`src/rtl/uart_rx_tx.sv`:
```
// 8N1 UART receiver and transmitter sharing one clock and bit-period parameter.
// Define UART_LOOPBACK_EN to feed the receiver from o_dout instead of i_rx.
module uart_rx_tx #(
    parameter int TICKS_PER_BIT = 191
) (
    input  logic       clk_in,
    input  logic       reset,
    input  logic       i_enable,
    input  logic       i_rx,
    output logic [7:0] o_rxdata,
    output logic       o_recvdata,
    output logic       o_rx_busy,
    input  logic       i_start,
    input  logic [7:0] i_data,
    output logic       o_done,
    output logic       o_tx_busy,
    output logic       o_dout
);

    localparam int CW = $clog2(TICKS_PER_BIT) + 1;
    localparam logic [CW-1:0] TERM      = CW'(TICKS_PER_BIT - 1);
    localparam logic [CW-1:0] HALF_TERM = CW'(TICKS_PER_BIT / 2 - 1);

    typedef enum logic [1:0] {IDLE, START, DATA, STOP} state_t;

    // ---------------- receiver ----------------
    logic          rx_line;
    logic          rx_meta;
    logic          rx_sync;
    state_t        rx_state;
    state_t        rx_next;
    logic [CW-1:0] rx_cnt;
    logic [2:0]    rx_bit;
    logic [7:0]    rx_shift;
    logic          rx_half;
    logic          rx_full;

`ifdef UART_LOOPBACK_EN
    logic unused_rx;
    assign unused_rx = i_rx;
    assign rx_line   = o_dout;
`else
    assign rx_line   = i_rx;
`endif

    // Synchronizer idles high so reset never looks like a start bit
    always_ff @(posedge clk_in or posedge reset) begin
        if (reset) begin
            rx_meta <= 1'b1;
            rx_sync <= 1'b1;
        end else begin
            rx_meta <= rx_line;
            rx_sync <= rx_meta;
        end
    end

    assign rx_half = (rx_cnt == HALF_TERM);
    assign rx_full = (rx_cnt == TERM);

    always_ff @(posedge clk_in or posedge reset) begin
        if (reset) rx_state <= IDLE;
        else       rx_state <= rx_next;
    end

    always_comb begin
        rx_next = rx_state;
        case (rx_state)
            IDLE:    if (i_enable && !rx_sync) rx_next = START;
            START:   if (rx_half) rx_next = rx_sync ? IDLE : DATA;
            DATA:    if (rx_full && rx_bit == 3'd7) rx_next = STOP;
            STOP:    if (rx_full) rx_next = IDLE;
            default: rx_next = IDLE;
        endcase
    end

    always_comb begin
        o_rx_busy = (rx_state != IDLE);
    end

    // Counter restarts at the start-bit midpoint so later samples land mid-bit
    always_ff @(posedge clk_in or posedge reset) begin
        if (reset) begin
            rx_cnt     <= '0;
            rx_bit     <= '0;
            rx_shift   <= '0;
            o_rxdata   <= '0;
            o_recvdata <= 1'b0;
        end else begin
            o_recvdata <= 1'b0;
            case (rx_state)
                IDLE: begin
                    rx_cnt <= '0;
                    rx_bit <= '0;
                end
                START: rx_cnt <= rx_half ? '0 : rx_cnt + 1'b1;
                DATA: begin
                    rx_cnt <= rx_full ? '0 : rx_cnt + 1'b1;
                    if (rx_full) begin
                        rx_shift <= {rx_sync, rx_shift[7:1]};
                        rx_bit   <= rx_bit + 1'b1;
                    end
                end
                STOP: begin
                    rx_cnt <= rx_full ? '0 : rx_cnt + 1'b1;
                    if (rx_full && rx_sync) begin
                        o_rxdata   <= rx_shift;
                        o_recvdata <= 1'b1;
                    end
                end
                default: rx_cnt <= '0;
            endcase
        end
    end

    // ---------------- transmitter ----------------
    state_t        tx_state;
    state_t        tx_next;
    logic [CW-1:0] tx_cnt;
    logic [2:0]    tx_bit;
    logic [7:0]    tx_shift;
    logic          tx_full;

    assign tx_full = (tx_cnt == TERM);

    always_ff @(posedge clk_in or posedge reset) begin
        if (reset) tx_state <= IDLE;
        else       tx_state <= tx_next;
    end

    // A held i_start chains straight from stop into the next start bit
    always_comb begin
        tx_next = tx_state;
        case (tx_state)
            IDLE:    if (i_start) tx_next = START;
            START:   if (tx_full) tx_next = DATA;
            DATA:    if (tx_full && tx_bit == 3'd7) tx_next = STOP;
            STOP:    if (tx_full) tx_next = i_start ? START : IDLE;
            default: tx_next = IDLE;
        endcase
    end

    always_comb begin
        o_tx_busy = (tx_state != IDLE) || i_start;
        o_done    = (tx_state == STOP) && tx_full;
    end

    always_ff @(posedge clk_in or posedge reset) begin
        if (reset) begin
            tx_cnt   <= '0;
            tx_bit   <= '0;
            tx_shift <= '0;
            o_dout   <= 1'b1;
        end else begin
            case (tx_state)
                IDLE: begin
                    tx_cnt <= '0;
                    tx_bit <= '0;
                    if (i_start) begin
                        tx_shift <= i_data;
                        o_dout   <= 1'b0;
                    end
                end
                START: begin
                    tx_cnt <= tx_full ? '0 : tx_cnt + 1'b1;
                    if (tx_full) o_dout <= tx_shift[0];
                end
                DATA: begin
                    tx_cnt <= tx_full ? '0 : tx_cnt + 1'b1;
                    if (tx_full) begin
                        tx_bit   <= tx_bit + 1'b1;
                        tx_shift <= {1'b0, tx_shift[7:1]};
                        o_dout   <= (tx_bit == 3'd7) ? 1'b1 : tx_shift[1];
                    end
                end
                STOP: begin
                    tx_cnt <= tx_full ? '0 : tx_cnt + 1'b1;
                    if (tx_full) begin
                        o_dout <= 1'b1;
                        if (i_start) begin
                            tx_shift <= i_data;
                            tx_bit   <= '0;
                            o_dout   <= 1'b0;
                        end
                    end
                end
                default: begin
                    tx_cnt <= '0;
                    o_dout <= 1'b1;
                end
            endcase
        end
    end

endmodule

```
`config.mk`:
```
export PLATFORM = asap7
export DESIGN_NAME = uart_rx_tx
export DESIGN_NICKNAME = d
export VERILOG_FILES = /design/src/rtl/uart_rx_tx.sv
export SDC_FILE = /design/constraint.sdc
export NUM_CORES = 1
export LEC_CHECK = 0
export ABC_CLOCK_PERIOD_IN_PS = 270
export BUFFER_PORTS_ARGS = -buffer_cell BUFx2_ASAP7_75t_R
export CAP_MARGIN = 25
export CORE_MARGIN = 0.5
export CORE_UTILIZATION = 54
export CORNER = TC
export DETAILED_ROUTE_END_ITERATION = 6
export GPL_ROUTABILITY_DRIVEN = 0
export PLACE_DENSITY = 0.77
export SLEW_MARGIN = 20
export SYNTH_ARGS = -nofsm -noshare
export SYNTH_HDL_FRONTEND = slang
export SYNTH_SLANG_ARGS = --single-unit
```
`constraint.sdc`:
```
# times in ps, capacitances in fF
create_clock -name clk_in -period 270 [get_ports clk_in]
set_clock_uncertainty 5 [all_clocks]
set_input_delay 54 -clock clk_in [delete_from_list [all_inputs] [get_ports clk_in]]
set_output_delay 54 -clock clk_in [all_outputs]
set_load 0.5 [all_outputs]
```
`asap7_excerpts/config.mk`:
```
# Excerpt of asap7/config.mk
# A value set with ?= is a default, which the design's own settings replace.
export DONT_USE_CELLS          = *x1p*_ASAP7* *xp*_ASAP7*
export DONT_USE_CELLS          += SDF* ICG*
export IO_PLACER_H             ?= M4
export IO_PLACER_V             ?= M5
export PLACE_DENSITY ?= 0.60
export MIN_ROUTING_LAYER       ?= M2
export MIN_CLK_ROUTING_LAYER   ?= M4
export MAX_ROUTING_LAYER       ?= M7
```
`asap7_excerpts/tech.lef`:
```
# Excerpt of asap7/lef/asap7_tech_1x_201209.lef
LAYER M2
  TYPE ROUTING ;
  DIRECTION HORIZONTAL ;
  WIDTH 0.018 ;
  PITCH 0.045 0.036 ;
END M2
LAYER M3
  TYPE ROUTING ;
  DIRECTION VERTICAL ;
  PITCH 0.036 ;
  WIDTH 0.018 ;
END M3
LAYER M4
  TYPE ROUTING ;
  DIRECTION HORIZONTAL ;
  PITCH 0.048 ;
  WIDTH 0.024 ;
END M4
LAYER M5
  TYPE ROUTING ;
  DIRECTION VERTICAL ;
  PITCH 0.048 ;
  WIDTH 0.024 ;
END M5
LAYER M6
  TYPE ROUTING ;
  DIRECTION HORIZONTAL ;
  PITCH 0.064 ;
  WIDTH 0.032 ;
END M6
LAYER M7
  TYPE ROUTING ;
  DIRECTION VERTICAL ;
  PITCH 0.064 ;
  WIDTH 0.032 ;
  TYPE ROUTING ;
  DIRECTION VERTICAL ;
END M7
# Excerpt of asap7/lef/asap7sc7p5t_28_R_1x_220121a.lef
SITE asap7sc7p5t
  CLASS CORE ;
  SIZE 0.054 BY 0.270 ;
END asap7sc7p5t
```
`asap7_excerpts/setRC.tcl`:
```
# Excerpt of asap7/setRC.tcl
# Resistance in kohm and capacitance in fF, per um of wire. Final timing uses extracted values instead.
set_layer_rc -layer M2 -resistance 4.62311E-02 -capacitance 1.84542E-01
set_layer_rc -layer M3 -resistance 3.63251E-02 -capacitance 1.53955E-01
set_layer_rc -layer M4 -resistance 2.03083E-02 -capacitance 1.89434E-01
set_layer_rc -layer M5 -resistance 1.93005E-02 -capacitance 1.71593E-01
set_layer_rc -layer M6 -resistance 1.18619E-02 -capacitance 1.76146E-01
set_layer_rc -layer M7 -resistance 1.25311E-02 -capacitance 1.47030E-01
set_wire_rc -signal -resistance 3.23151E-02 -capacitance 1.73323E-01
set_wire_rc -clock -resistance 5.13971E-02 -capacitance 1.44549E-01
```
`asap7_excerpts/cells.lib`:
```
/* Parts of the Liberty data used for synthesis and timing (excerpt, values as in the source). It
   holds, for a selection of cell families, the type with the most total area after synthesis (run
   1). It also covers part of the worst setup path after layout (run 1). Delay tables are given for
   some arcs of that path, cut to the rows and columns near its slews and loads. The other tables
   are samples, cut to their first index points. All files have the units and conditions of the
   first. Other cells, attributes and tables are omitted. */
/* asap7/lib/NLDM/asap7sc7p5t_INVBUF_RVT_TT_nldm_220122.lib.gz */
library (asap7sc7p5t_INVBUF_RVT_TT_nldm_211120) {
  delay_model : table_lookup;
  capacitive_load_unit (1,ff);
  leakage_power_unit : "1pW";
  time_unit : "1ps";
  voltage_unit : "1V";
  input_threshold_pct_fall : 50;
  input_threshold_pct_rise : 50;
  nom_temperature : 25;
  nom_voltage : 0.7;
  output_threshold_pct_fall : 50;
  output_threshold_pct_rise : 50;
  slew_lower_threshold_pct_fall : 10;
  slew_lower_threshold_pct_rise : 10;
  slew_upper_threshold_pct_fall : 90;
  slew_upper_threshold_pct_rise : 90;
  operating_conditions (PVT_0P7V_25C) {
    process : 1;
    temperature : 25;
    voltage : 0.7;
  }
  lu_table_template (delay_template_7x7_x1) {
    variable_1 : input_net_transition;
    variable_2 : total_output_net_capacitance;
  }
  cell (BUFx3_ASAP7_75t_R) {
    area : 0.08748;
    pin (Y) {
      direction : output;
      function : "A";
      timing () {
        related_pin : "A";
        timing_sense : positive_unate;
        timing_type : combinational;
        cell_rise (delay_template_7x7_x1) {
          index_1 ("5, 10, 20, 40");
          index_2 ("1.44, 2.88");
          values ( \
            "15.3359, 17.743", \
            "17.108, 19.5031", \
            "20.3993, 22.7706", \
            "25.6271, 28.069" \
          );
        }
      }
    }
    pin (A) {
      direction : input;
      capacitance : 0.62959;
    }
  }
  cell (INVx2_ASAP7_75t_R) {
    area : 0.05832;
    pin (Y) {
      direction : output;
      function : "!A";
      timing () {
        related_pin : "A";
        timing_sense : negative_unate;
        timing_type : combinational;
        cell_rise (delay_template_7x7_x1) {
          index_1 ("10, 20");
          index_2 ("1.44, 2.88");
          values ( \
            "8.27935, 11.1874", \
            "11.0707, 14.8192" \
          );
        }
      }
    }
    pin (A) {
      direction : input;
      capacitance : 1.19281;
    }
  }
}
/* asap7/lib/NLDM/asap7sc7p5t_OA_RVT_TT_nldm_211120.lib.gz */
library (asap7sc7p5t_OA_RVT_TT_nldm_211120) {
  cell (OA21x2_ASAP7_75t_R) {
    area : 0.10206;
    leakage_power () {
      value : 177.822;
    }
    pin (Y) {
      direction : output;
      function : "(A1 * B) + (A2 * B)";
    }
    pin (A1) {
      direction : input;
      capacitance : 0.554684;
    }
    pin (A2) {
      direction : input;
      capacitance : 0.584891;
    }
    pin (B) {
      direction : input;
      capacitance : 0.572654;
    }
  }
}
/* asap7/lib/NLDM/asap7sc7p5t_SEQ_RVT_TT_nldm_220123.lib */
library (asap7sc7p5t_SEQ_RVT_TT_nldm_220123) {
  lu_table_template (delay_template_7x7) {
    variable_1 : input_net_transition;
    variable_2 : total_output_net_capacitance;
  }
  power_lut_template (passive_power_template_7x1) {
    variable_1 : input_transition_time;
  }
  cell (DFFASRHQNx1_ASAP7_75t_R) {
    area : 0.37908;
    leakage_power () {
      value : 288.555;
    }
    pin (QN) {
      direction : output;
      function : "IQN";
      timing () {
        related_pin : "CLK";
        timing_sense : non_unate;
        timing_type : rising_edge;
        cell_fall (delay_template_7x7) {
          index_1 ("20, 40, 80, 160");
          index_2 ("1.44, 2.88");
          values ( \
            "63.2169, 72.3062", \
            "68.8819, 77.9739", \
            "77.1001, 86.1947", \
            "88.3227, 97.4044" \
          );
        }
      }
    }
    pin (CLK) {
      direction : input;
      capacitance : 0.462899;
      internal_power () {
        when : "(!D * !RESETN * !SETN * !QN)";
        rise_power (passive_power_template_7x1) {
          index_1 ("5, 10");
          values ( \
            "0.267014, 0.264108" \
          );
        }
      }
    }
    pin (D) {
      direction : input;
      capacitance : 0.561679;
    }
    pin (RESETN) {
      direction : input;
      capacitance : 0.73979;
    }
    pin (SETN) {
      direction : input;
      capacitance : 1.07945;
    }
    ff (IQN,IQNN) {
      clear : "!SETN";
      clocked_on : "CLK";
      next_state : "!D";
      preset : "!RESETN";
    }
  }
}
/* asap7/lib/NLDM/asap7sc7p5t_SIMPLE_RVT_TT_nldm_211120.lib.gz */
library (asap7sc7p5t_SIMPLE_RVT_TT_nldm_211120) {
  lu_table_template (delay_template_7x7_x1) {
    variable_1 : input_net_transition;
    variable_2 : total_output_net_capacitance;
  }
  power_lut_template (power_template_7x7_x1) {
    variable_1 : input_transition_time;
    variable_2 : total_output_net_capacitance;
  }
  cell (NAND2x1_ASAP7_75t_R) {
    area : 0.08748;
    leakage_power () {
      value : 91.2355;
    }
    pin (Y) {
      direction : output;
      function : "(!A) + (!B)";
      internal_power () {
        related_pin : "B";
        rise_power (power_template_7x7_x1) {
          index_1 ("5, 10, 20");
          index_2 ("0.72, 1.44, 2.88");
          values ( \
            "0.193895, 0.201608, 0.207855", \
            "0.186267, 0.19231, 0.1993", \
            "0.178721, 0.183319, 0.190284" \
          );
        }
      }
    }
    pin (A) {
      direction : input;
      capacitance : 0.990183;
    }
    pin (B) {
      direction : input;
      capacitance : 0.990331;
    }
  }
  cell (OR3x1_ASAP7_75t_R) {
    area : 0.08748;
    pin (Y) {
      direction : output;
      function : "(A) + (B) + (C)";
      timing () {
        related_pin : "A";
        timing_sense : positive_unate;
        timing_type : combinational;
        cell_fall (delay_template_7x7_x1) {
          index_1 ("20, 40, 80");
          index_2 ("0.72, 1.44");
          values ( \
            "29.6559, 33.2429", \
            "35.1281, 38.7962", \
            "43.2963, 47.0516" \
          );
        }
      }
    }
    pin (A) {
      direction : input;
      capacitance : 0.591509;
    }
    pin (B) {
      direction : input;
      capacitance : 0.553062;
    }
    pin (C) {
      direction : input;
      capacitance : 0.553348;
    }
  }
  cell (OR4x1_ASAP7_75t_R) {
    area : 0.10206;
    pin (Y) {
      direction : output;
      function : "(A) + (B) + (C) + (D)";
      timing () {
        related_pin : "D";
        timing_sense : positive_unate;
        timing_type : combinational;
        cell_fall (delay_template_7x7_x1) {
          index_1 ("20, 40");
          index_2 ("1.44, 2.88");
          values ( \
            "43.6281, 50.2253", \
            "47.0284, 53.5922" \
          );
        }
      }
    }
    pin (A) {
      direction : input;
      capacitance : 0.596175;
    }
    pin (B) {
      direction : input;
      capacitance : 0.551855;
    }
    pin (C) {
      direction : input;
      capacitance : 0.547777;
    }
    pin (D) {
      direction : input;
      capacitance : 0.567232;
    }
  }
  cell (OR5x1_ASAP7_75t_R) {
    area : 0.11664;
    pin (Y) {
      direction : output;
      function : "(A) + (B) + (C) + (D) + (E)";
      timing () {
        related_pin : "A";
        timing_sense : positive_unate;
        timing_type : combinational;
        cell_fall (delay_template_7x7_x1) {
          index_1 ("5, 10, 20, 40");
          index_2 ("1.44, 2.88");
          values ( \
            "41.353, 48.6272", \
            "42.1319, 49.4016", \
            "44.2094, 51.4692", \
            "49.4377, 56.6735" \
          );
        }
      }
    }
    pin (A) {
      direction : input;
      capacitance : 0.516661;
    }
    pin (B) {
      direction : input;
      capacitance : 0.469667;
    }
    pin (C) {
      direction : input;
      capacitance : 0.468006;
    }
    pin (D) {
      direction : input;
      capacitance : 0.468636;
    }
    pin (E) {
      direction : input;
      capacitance : 0.505944;
    }
  }
}
```
# [Cells and area after synthesis (run 1), for the excerpt's cell types]
[synth_cell_usage] lib_cell="DFFASRHQNx1" n=56 total_area_um2=21.228
[synth_cell_usage] lib_cell="NAND2x1" n=31 total_area_um2=2.712
[synth_cell_usage] lib_cell="OA21x2" n=19 total_area_um2=1.939
[synth_cell_usage] lib_cell="OR3x1" n=12 total_area_um2=1.050
[synth_cell_usage] lib_cell="OR4x1" n=3 total_area_um2=0.306
[synth_cell_usage] lib_cell="OR5x1" n=2 total_area_um2=0.233
[synth_cell_usage] lib_cell="BUFx3" n=2 total_area_um2=0.175
[synth_cell_usage] lib_cell="INVx2" n=1 total_area_um2=0.058
[synth_cell_usage] lib_cell="types not in the excerpt (20)" n=145 total_area_um2=13.005
[synth_cell_usage] lib_cell="total" n=271 total_area_um2=40.707

# [Worst setup path after layout (run 1), arc by arc]
# With extracted wires. A load is pins plus wire; the timer also models wire resistance, so a delay can differ from the table's value at that load.
[layout_path_start] path_kind="reg2out" launch_clk_at_ps=60.7
[layout_path_arcs] lib_cell="DFFASRHQNx1" arc="CLK -> QN" edge_in_out="rise -> fall" input_wire_delay_ps=0.0 input_transition_ps=53.1 load_fF=1.48 cell_delay_ps=71.8 t_out_ps=132.5
[layout_path_arcs] lib_cell="OR4x1" arc="D -> Y" edge_in_out="fall -> fall" input_wire_delay_ps=0.1 input_transition_ps=27.9 load_fF=1.46 cell_delay_ps=45.0 t_out_ps=177.5
[layout_path_arcs] lib_cell="OR5x1" arc="A -> Y" edge_in_out="fall -> fall" input_wire_delay_ps=0.2 input_transition_ps=19.5 load_fF=1.66 cell_delay_ps=45.1 t_out_ps=222.8
[layout_path_arcs] lib_cell="OR3x1" arc="A -> Y" edge_in_out="fall -> fall" input_wire_delay_ps=0.2 input_transition_ps=23.5 load_fF=1.39 cell_delay_ps=33.9 t_out_ps=256.9
[layout_path_arcs] lib_cell="INVx2" arc="A -> Y" edge_in_out="fall -> rise" input_wire_delay_ps=0.1 input_transition_ps=16.7 load_fF=1.78 cell_delay_ps=10.9 t_out_ps=268.0
[layout_path_arcs] lib_cell="BUFx3" arc="A -> Y" edge_in_out="rise -> rise" input_wire_delay_ps=0.2 input_transition_ps=12.4 load_fF=0.64 cell_delay_ps=16.6 t_out_ps=284.7
[layout_capture] arrival_ps=284.8 t_required_ps=211.0 path_slack_ps=-73.8

==> results.ini, run 1 <==
[finish]
area_growth_pct=26.9
layoutNonFillerInstCount=464
nets=412
diodes=0
drive_above_1_share_pct=33.3
n_fill_cell=403
final_cell_mix=56 x DFFASRHQNx1, 56 x TIEHIx1, 41 x BUFx3

[floorplanning]
fp.dieW_um=9.68
ios=26
dieHeight_um=9.68
core_area_um2=74.6
rows=32
start_util_pct=54.5
die_area_um2=93.7

[timing]
rsz0062_at_grt=true
fin_crit_sh_pct=127
max_slew.worst_pin.slew_ps=83.7
timing.fmax_mhz=2910
fin_crit_ps=344
final_hold_viol_count=0
setup_violations=15
drv_slew=0
slew_headroom_pct=73.8
fin_ws_ps=-73.8

[status]
violations=negative setup slack
status=finished with violations

[setup_path]
reg2reg_to=tx_shift[6]
path_max_fanout=2
cp.required_ps=211
rrSetupSlack_ps=-27
r2r_start=tx_cnt[5]
worstPathArrival_ps=285
reg2reg_depth=7
path_class=flip-flop to primary output
start_kind=flip-flop
cp-end-kind=primary output

[clock_network]
cts_buffers=5
cts_root_buffer=BUFx2
htree_levels=2
clk_pin_slew_ps=53
clk_latency_ps=61
clock_path_buffers=2
cts_tree=built
cts.sinks=56

[yosys]
synth.distinct_cells=28
postSynthAreaPerCell_um2=0.150
async_flop_share_pct=100
synth-warning-count=1
synth_ff_type=DFFASRHQNx1
synth-seq-area-share_pct=52.1
syn_area_um2=40.7
syn_inst=271
synth_seq_cells=56

[global_routing]
grt_pass1_wl_mm=1.10
overflow=0
grt_pass1_vias=2564
grt_start_max_net_pins=39
track_usage_pct=9.21

[power_and_ir_drop]
power-per-cell-area_nw_per_um2=7590
p_leak_nw=44.8
power_w=0.000392
ir_worst_vdd_mv=3.07

[job]
maxCapViolations=0

[routing]
route.vias.total=2753
viasPerCell=5.93
drtPass1Iterations=2
route.detailed.drc=0
wl_per_cell_um=1.36
finalWirelength_um=631
postRouteAntennaNets=0
drtIter0Drc=37

[place]
place_hpwl_um=446
io_buffer_count=25
preCtsSetupSlack_ps=-21.9
placed_cells=439

[min_path]
hold_path_class=input pin to async pin

## layout make-up
class / count / area [um2] / share of cell area (%)
Inverter: 32 / 1.43 / 2.77
Tap cell: 64 / 1.87 / 3.61
Clock buffer: 5 / 0.365 / 0.706
Multi-Input combinational cell: 173 / 17.4 / 33.7
Timing Repair Buffer: 75 / 6.65 / 12.9
Sequential cell: 56 / 21.2 / 41.1
Clock inverter: 3 / 0.277 / 0.536
Tie cell: 56 / 2.45 / 4.74
## sequential cells by signal, summed over array words and instances, names as in the netlist, 2 cells and up
register	count
rx_cnt	9
tx_cnt	9
o_rxdata	8
rx_shift	8
tx_shift	8
rx_bit	3
tx_bit	3
rx_state	2
tx_state	2
## cell families after synthesis
| logic type | share of synthesized area, % |
|---|---|
| AND/OR/NAND/NOR | 23.5 |
| AO/OA/AOI/OAI | 16.3 |
| flip-flops | 52.1 |
| buffers and inverters | 5.98 |
| XOR/XNOR | 1.97 |
| other | 0.107 |
## through the flow
stage          hold WS (ps)  instance area (um2)  TNS (ps)  util (%)
6_report               13.1                 51.6      -334      69.2
5_1_grt                6.30                 51.6      -375      69.2
4_1_cts                11.3                 51.4      -426      68.8
3_5_place_dp           41.9                 48.9      -183      65.6
3_3_place_gp           42.0                 48.9      -156      65.6
2_1_floorplan          38.6                 43.2     -53.9         -
## metal layers
layer	vias up	global-route usage, %	routed length (um)
M2	1508	23.1	246
M1	1100	-	-
M7	-	0	0
M3	128	17.8	323
M4	17	2.35	49
M6	0	0	0
M5	0	2.11	11
## synthesized netlist by cell type, types with 3 or more instances
master	instances	share of area [%]
XOR2x2	4	1.6
AND2x2	14	3.0
OR2x2	5	1.1
OAI22x1	3	1.1
INVx1	31	3.3
AO21x1	19	4.1
DFFASRHQNx1	56	52
AND3x1	17	3.7
OA21x2	19	4.8
OR3x1	12	2.6
NAND2x1	31	6.7
OAI21x1	7	2.0
AOI21x1	12	3.4
BUFx2	6	1.1
AND4x1	6	1.5
OR4x1	3	0.75
NOR2x1	12	2.6
## critical path, cell delays in order, from the launching register on
cell	delay, ps
DFFASRHQNx1	72
OR4x1	45
OR5x1	45
OR3x1	34
INVx2	11
BUFx3	17
## where the power goes
part	switching [W]	internal, W
clock network	0.0000818	0.0000255
logic	0.0000621	0.0000537
registers	0.00000726	0.000161
## what timing repair did
item                       4_1_cts  5_1_grt
pin swaps                       14        6
setup endpoints to repair       13       22
hold buffers                     3        0
hold endpoints to repair        16        0
setup buffers                   12        3
gates resized for setup          8        4
cloned                           1        0
## worst max path at each step
stage                     cells past startpoint           to  startpoint
after floorplan                               7  tx_shift[1]   tx_cnt[2]
after global placement                        6    tx_bit[2]   tx_cnt[5]
after detailed placement                      6    tx_bit[2]   tx_cnt[5]
after CTS                                     5       o_done   tx_cnt[3]
after global routing                          5       o_done   tx_cnt[5]
final                                         5       o_done   tx_cnt[5]
Note: power is estimated with default switching activity, not from simulation.
==> run 2, diff against run 1 <==
--- a/config.mk
+++ b/config.mk
@@ -8,12 +8,14 @@
 export ABC_CLOCK_PERIOD_IN_PS = 270
 export BUFFER_PORTS_ARGS = -buffer_cell BUFx2_ASAP7_75t_R
 export CAP_MARGIN = 25
+export CELL_PAD_IN_SITES_DETAIL_PLACEMENT = 0
+export CELL_PAD_IN_SITES_GLOBAL_PLACEMENT = 2
 export CORE_MARGIN = 0.5
-export CORE_UTILIZATION = 54
+export CORE_UTILIZATION = 37
 export CORNER = TC
 export DETAILED_ROUTE_END_ITERATION = 6
 export GPL_ROUTABILITY_DRIVEN = 0
-export PLACE_DENSITY = 0.77
+export PLACE_DENSITY = 0.76
 export SLEW_MARGIN = 20
 export SYNTH_ARGS = -nofsm -noshare
 export SYNTH_HDL_FRONTEND = slang
==> results.ini, run 2 (same netlist as run 1, synthesis figures left out) <==
[global_routing]
track_usage_pct=6.69  ; -2.5 points
grt_start_max_net_pins=27  ; -31%
grt_pass1_vias=2548  ; -0.62%
overflow=0  ; unchanged
grt_pass1_wl_mm=1.17  ; +5.9%

[status]
status=finished with violations
violations=negative setup slack

[routing]
wl_m4_um=34  ; -31%
viasPerCell=5.80  ; -2.2%
route.detailed.drc=0  ; unchanged
postRouteAntennaNets=0  ; unchanged
wl_per_cell_um=1.41  ; +3.6%
m2_length_um=307  ; +25%
drtPass1Iterations=3  ; +1
wl_m3_um=327  ; +1.2%
route.vias.total=2827  ; +2.7%
finalWirelength_um=686  ; +8.7%
drtIter0Drc=52  ; +41%

[power_and_ir_drop]
power_w=0.000400  ; +2.1%
power-per-cell-area_nw_per_um2=7520  ; -0.96%
p_leak_nw=47.2  ; +5.4%
ir_worst_vdd_mv=3.08  ; +0.36%

[timing]
fin_crit_sh_pct=128  ; +0.26 points
fin_crit_ps=344  ; +0.709 ps
fin_ws_ps=-74.5  ; -0.709 ps
holdWs_ps=8.90  ; -4.20 ps
final_hold_viol_count=0  ; unchanged
drv_slew=0  ; unchanged
rsz0062_at_grt=true
slew_headroom_pct=59.9  ; -14 points
setup_violations=13  ; -2
timing.fmax_mhz=2900  ; -0.21%
max_slew.worst_pin.slew_ps=128  ; +44.7 ps

[floorplanning]
fp.dieW_um=11.5  ; +19%
start_util_pct=38.1  ; -16 points
rows=38  ; +19%
dieHeight_um=11.5  ; +19%
core_area_um2=107  ; +43%
die_area_um2=132  ; +41%
ios=26  ; unchanged

[finish]
n_fill_cell=591  ; +47%
reg.largest.list=rx_cnt x9, tx_cnt x9
diodes=0  ; unchanged
drive_above_1_share_pct=35.3  ; +2.0 points
area_growth_pct=30.8
final_cell_mix=56 x DFFASRHQNx1, 56 x TIEHIx1, 51 x BUFx3
nets=423  ; +2.7%

[setup_path]
cpLargestDelayFamily=simple AND/OR/NAND/NOR gates
slowest_delay_ps=73  ; about the same
crit_path_top_delay_cell=DFFASRHQNx1
cp-end-kind=primary output
path_class=flip-flop to primary output
start_kind=flip-flop
worstPathArrival_ps=285  ; about the same
path_buf_inv=2  ; unchanged
path_max_fanout=2  ; unchanged
cp.required_ps=211  ; about the same
cp_cell_sequence=OR4x1 > OR5x1 > OR3x1 > INVx2 > BUFx3

[place]
place_hpwl_um=482  ; +8.0%
io_buffer_count=25  ; unchanged

[min_path]
hold_path_class=input pin to flip-flop

[job]
maxCapViolations=0  ; unchanged

[clock_network]
htree_levels=2  ; unchanged
clock_path_buffers=2  ; unchanged
cts.sinks=56  ; unchanged
clk_latency_ps=64  ; +3 ps
cts_root_buffer=BUFx2
cts_tree=built
clk_pin_slew_ps=57  ; +4 ps
cts_buffers=5  ; unchanged

## run 2: final timing paths
check,startpoint,end,slack [ps],cells past startpoint
setup / recovery,tx_cnt[2],o_done,-74,5
hold reg to reg,rx_meta,rx_sync,40,1
setup reg to reg,tx_cnt[2],tx_bit[1],-34,7
hold / removal,i_rx,rx_meta,9,3
max in group asynchronous,reset,o_recvdata,146,4
min in group asynchronous,reset,rx_state[0],15,3
## run 2: report_power, final
group | total (W) | internal [W] | switching (W)
clock | 0.000113 | 0.0000269 | 0.0000865
combinational | 0.000118 | 0.0000550 | 0.0000629
sequential | 0.000169 | 0.000162 | 0.00000741
## run 2: layer usage
| metal | global-route usage [%] | part of all wire (%) |
|---|---|---|
| M2 | 16.6 | 45 |
| M3 | 12.5 | 48 |
| M4 | 2.14 | 5.0 |
| M5 | 1.90 | 2.3 |
| M6 | 0 | 0 |
| M7 | 0 | 0 |
## run 2: worst reg2reg max path: cells and delay by family, from the launching register on
family                 cells  stage delay, ps
AOI/OAI and AO/OA          2              34
buffers and inverters      2              49
and+or+nand+nor            3             122
DFF                        1              73
## run 2: layout make-up
| class | count | area [um2] | share of cell area [%] |
|---|---|---|---|
| clock buffer | 5 | 0.365 | 0.685 |
| clock inverter | 3 | 0.525 | 0.986 |
| multi-input combinational | 173 | 17.3 | 32.5 |
| sequential | 56 | 21.2 | 39.9 |
| tap | 76 | 2.22 | 4.16 |
| timing repair buffer | 86 | 7.67 | 14.4 |
| tie | 56 | 2.45 | 4.60 |
| inverter | 32 | 1.47 | 2.77 |
## run 2: what timing repair did
item,CTS,global route
endpoints found under the setup margin,15,22
resized for setup,14,5
hold endpoints to repair,1,4
hold buffers,2,1
cloned,1,0
pin swaps,14,10
setup buffers,11,9
## run 2: through the flow
step                cell area, um2  TNS [ps]  utilization, %  setup slack [ps]  std cells
finish                        53.2      -390            49.8             -74.5        487
global route                  53.2      -507            49.8             -87.8        487
CTS                           52.4      -473            49.0             -84.0        479
detailed placement            49.8      -168            46.6             -18.7        457
global placement              49.8      -136            46.6             -16.8        457
floorplan                     43.2     -53.9               -             -15.7        326
==> run 3, diff against run 2 <==
--- a/config.mk
+++ b/config.mk
@@ -15,7 +15,7 @@
 export CORNER = TC
 export DETAILED_ROUTE_END_ITERATION = 6
 export GPL_ROUTABILITY_DRIVEN = 0
-export PLACE_DENSITY = 0.76
+export PLACE_DENSITY_LB_ADDON = 0.15
 export SLEW_MARGIN = 20
 export SYNTH_ARGS = -nofsm -noshare
 export SYNTH_HDL_FRONTEND = slang
==> results.ini, run 3 (same netlist as run 1, synthesis figures left out) <==
[status]
status=finished with violations
violations=negative setup slack

[finish]
diodes=0  ; unchanged
postLayoutCoreUtil_pct=49.5  ; -0.29 points
final_cell_mix=56 x DFFASRHQNx1, 56 x TIEHIx1, 44 x BUFx3
n_fill_cell=597  ; +1.0%
multi_input_area_um2=17.4  ; +0.42%
layoutNonFillerInstCount=483  ; -0.82%
stdcell_area_um2=52.9  ; -0.58%
area_growth_pct=30.1
regArea_um2=21.2  ; unchanged
reg.largest.list=rx_cnt x9, tx_cnt x9
drive_above_1_share_pct=34.9  ; -0.39 points
nets=419  ; -0.95%

[timing]
fin_crit_ps=347  ; +2.21 ps
max_slew.worst_pin.slew_ps=132  ; +3.98 ps
timing.fmax_mhz=2880  ; -0.64%
setup_violations=19  ; +6
holdWs_ps=6.62  ; -2.29 ps
slew_headroom_pct=58.6  ; -1.2 points
drv_slew=0  ; unchanged
final_hold_viol_count=0  ; unchanged
fin_crit_sh_pct=128  ; +0.82 points
rsz0062_at_grt=true
fin_ws_ps=-76.7  ; -2.21 ps

[floorplanning]
die_area_um2=132  ; unchanged
ios=26  ; unchanged
dieHeight_um=11.5  ; unchanged
rows=38  ; unchanged
start_util_pct=38.1  ; unchanged
core_area_um2=107  ; unchanged
fp.dieW_um=11.5  ; unchanged

[routing]
route.detailed.drc=0  ; unchanged
highest_layer=M5
route.vias.total=2821  ; -0.21%
wl_m3_um=325  ; -0.61%
wl_m4_um=37  ; +8.8%
drtIter0Drc=70  ; +35%
postRouteAntennaNets=0  ; unchanged
wl_per_cell_um=1.44  ; +2.0%
finalWirelength_um=694  ; +1.2%
drtPass1Iterations=3  ; unchanged
m2_length_um=317  ; +3.3%
viasPerCell=5.84  ; +0.61%

[setup_path]
reg2reg_depth=6  ; -1
reg2reg_to=tx_shift[0]
path_max_fanout=2  ; unchanged
crit_path_top_delay_cell=DFFASRHQNx1
cp_cell_sequence=OR4x1 > OR5x1 > OR3x1 > INVx2 > BUFx3
start_kind=flip-flop
cp-end-kind=primary output
cp-startpoint=tx_cnt[5]
rrSetupSlack_ps=-32  ; +2 ps
path_class=flip-flop to primary output
worstPathArrival_ps=288  ; +2 ps
cp.required_ps=211  ; about the same
slowest_delay_ps=72  ; about the same
r2r_start=tx_cnt[5]

[clock_network]
htree_levels=2  ; unchanged
cts.sinks=56  ; unchanged
clk_latency_ps=62  ; about the same
cts_buffers=5  ; unchanged
clk_pin_slew_ps=55  ; -2 ps
clock_path_buffers=2  ; unchanged
cts_tree=built
cts_root_buffer=BUFx2

[place]
placed_cells=452  ; -1.1%
place_area_um2=49.4  ; -0.88%
io_buffer_count=25  ; unchanged
place_hpwl_um=479  ; -0.73%
preCtsSetupSlack_ps=-37.0  ; -18.3 ps

[power_and_ir_drop]
p_leak_nw=47.4  ; +0.43%
power-per-cell-area_nw_per_um2=7390  ; -1.7%
ir_worst_vdd_mv=3.49  ; +13%

[global_routing]
grt_pass1_vias=2606  ; +2.3%
grt_pass1_wl_mm=1.20  ; +3.1%
grt_start_max_net_pins=29  ; +7.4%
overflow=0  ; unchanged
track_usage_pct=6.91  ; +0.22 points

[job]
maxCapViolations=0  ; unchanged

[min_path]
hold_path_class=input pin to async pin

[run 3: layout make-up]
| class | instances | area share [%] |
|---|---|---|
| clock buffers | 5 | 0.689 |
| clock inverters | 3 | 0.523 |
| inverters | 32 | 2.73 |
| multi-input cells | 173 | 32.9 |
| flip-flops and latches | 56 | 40.1 |
| well taps | 76 | 4.19 |
| tie cells | 56 | 4.63 |
| repair buffers | 82 | 14.3 |
[run 3: critical path, delay by kind of cell (launching register included)]
kind          cells  cell delay (ps)
simple gates      3              127
flops             1               72
buf+inv           2               26
[run 3: per-layer routing]
layer  vias to the layer above  GRT usage [%]
M1                        1114              -
M3                          96           12.7
M7                           -              0
M2                        1594           17.8
M6                           0              0
M5                           0           1.77
M4                          17           1.87
[run 3: stage by stage]
step,total power (W),TNS [ps]
CTS,0.000392,-559
global placement,0.000283,-289
floorplan,0.000254,-53.9
detailed placement,0.000284,-340
finish,0.000391,-453
global route,0.000409,-575
[run 3: worst max path at each step]
stage                              to  slack [ps]  cells past startpoint
after global placement      tx_bit[2]         -33                      6
after CTS                      o_done         -86                      5
after floorplan           tx_shift[1]         -16                      7
after global routing           o_done         -87                      5
final                          o_done         -77                      5
after detailed placement    tx_bit[2]         -37                      6
[run 3: repair_timing]
action / CTS / global route
endpoints found under the hold margin: 1 / 0
setup buffers: 15 / 5
pin swaps: 13 / 10
gates cloned: 1 / 0
resized for setup: 12 / 8
hold buffers: 2 / 0
setup endpoints to repair: 23 / 33
[run 3: where the power goes]
group	internal [W]	total [W]	leakage, nW	switching [W]
registers	0.000161	0.000169	8.45	0.00000734
logic	0.0000517	0.000114	38.3	0.0000623
clock network	0.0000255	0.000108	0.674	0.0000829
total	0.000239	0.000391	47.4	0.000153
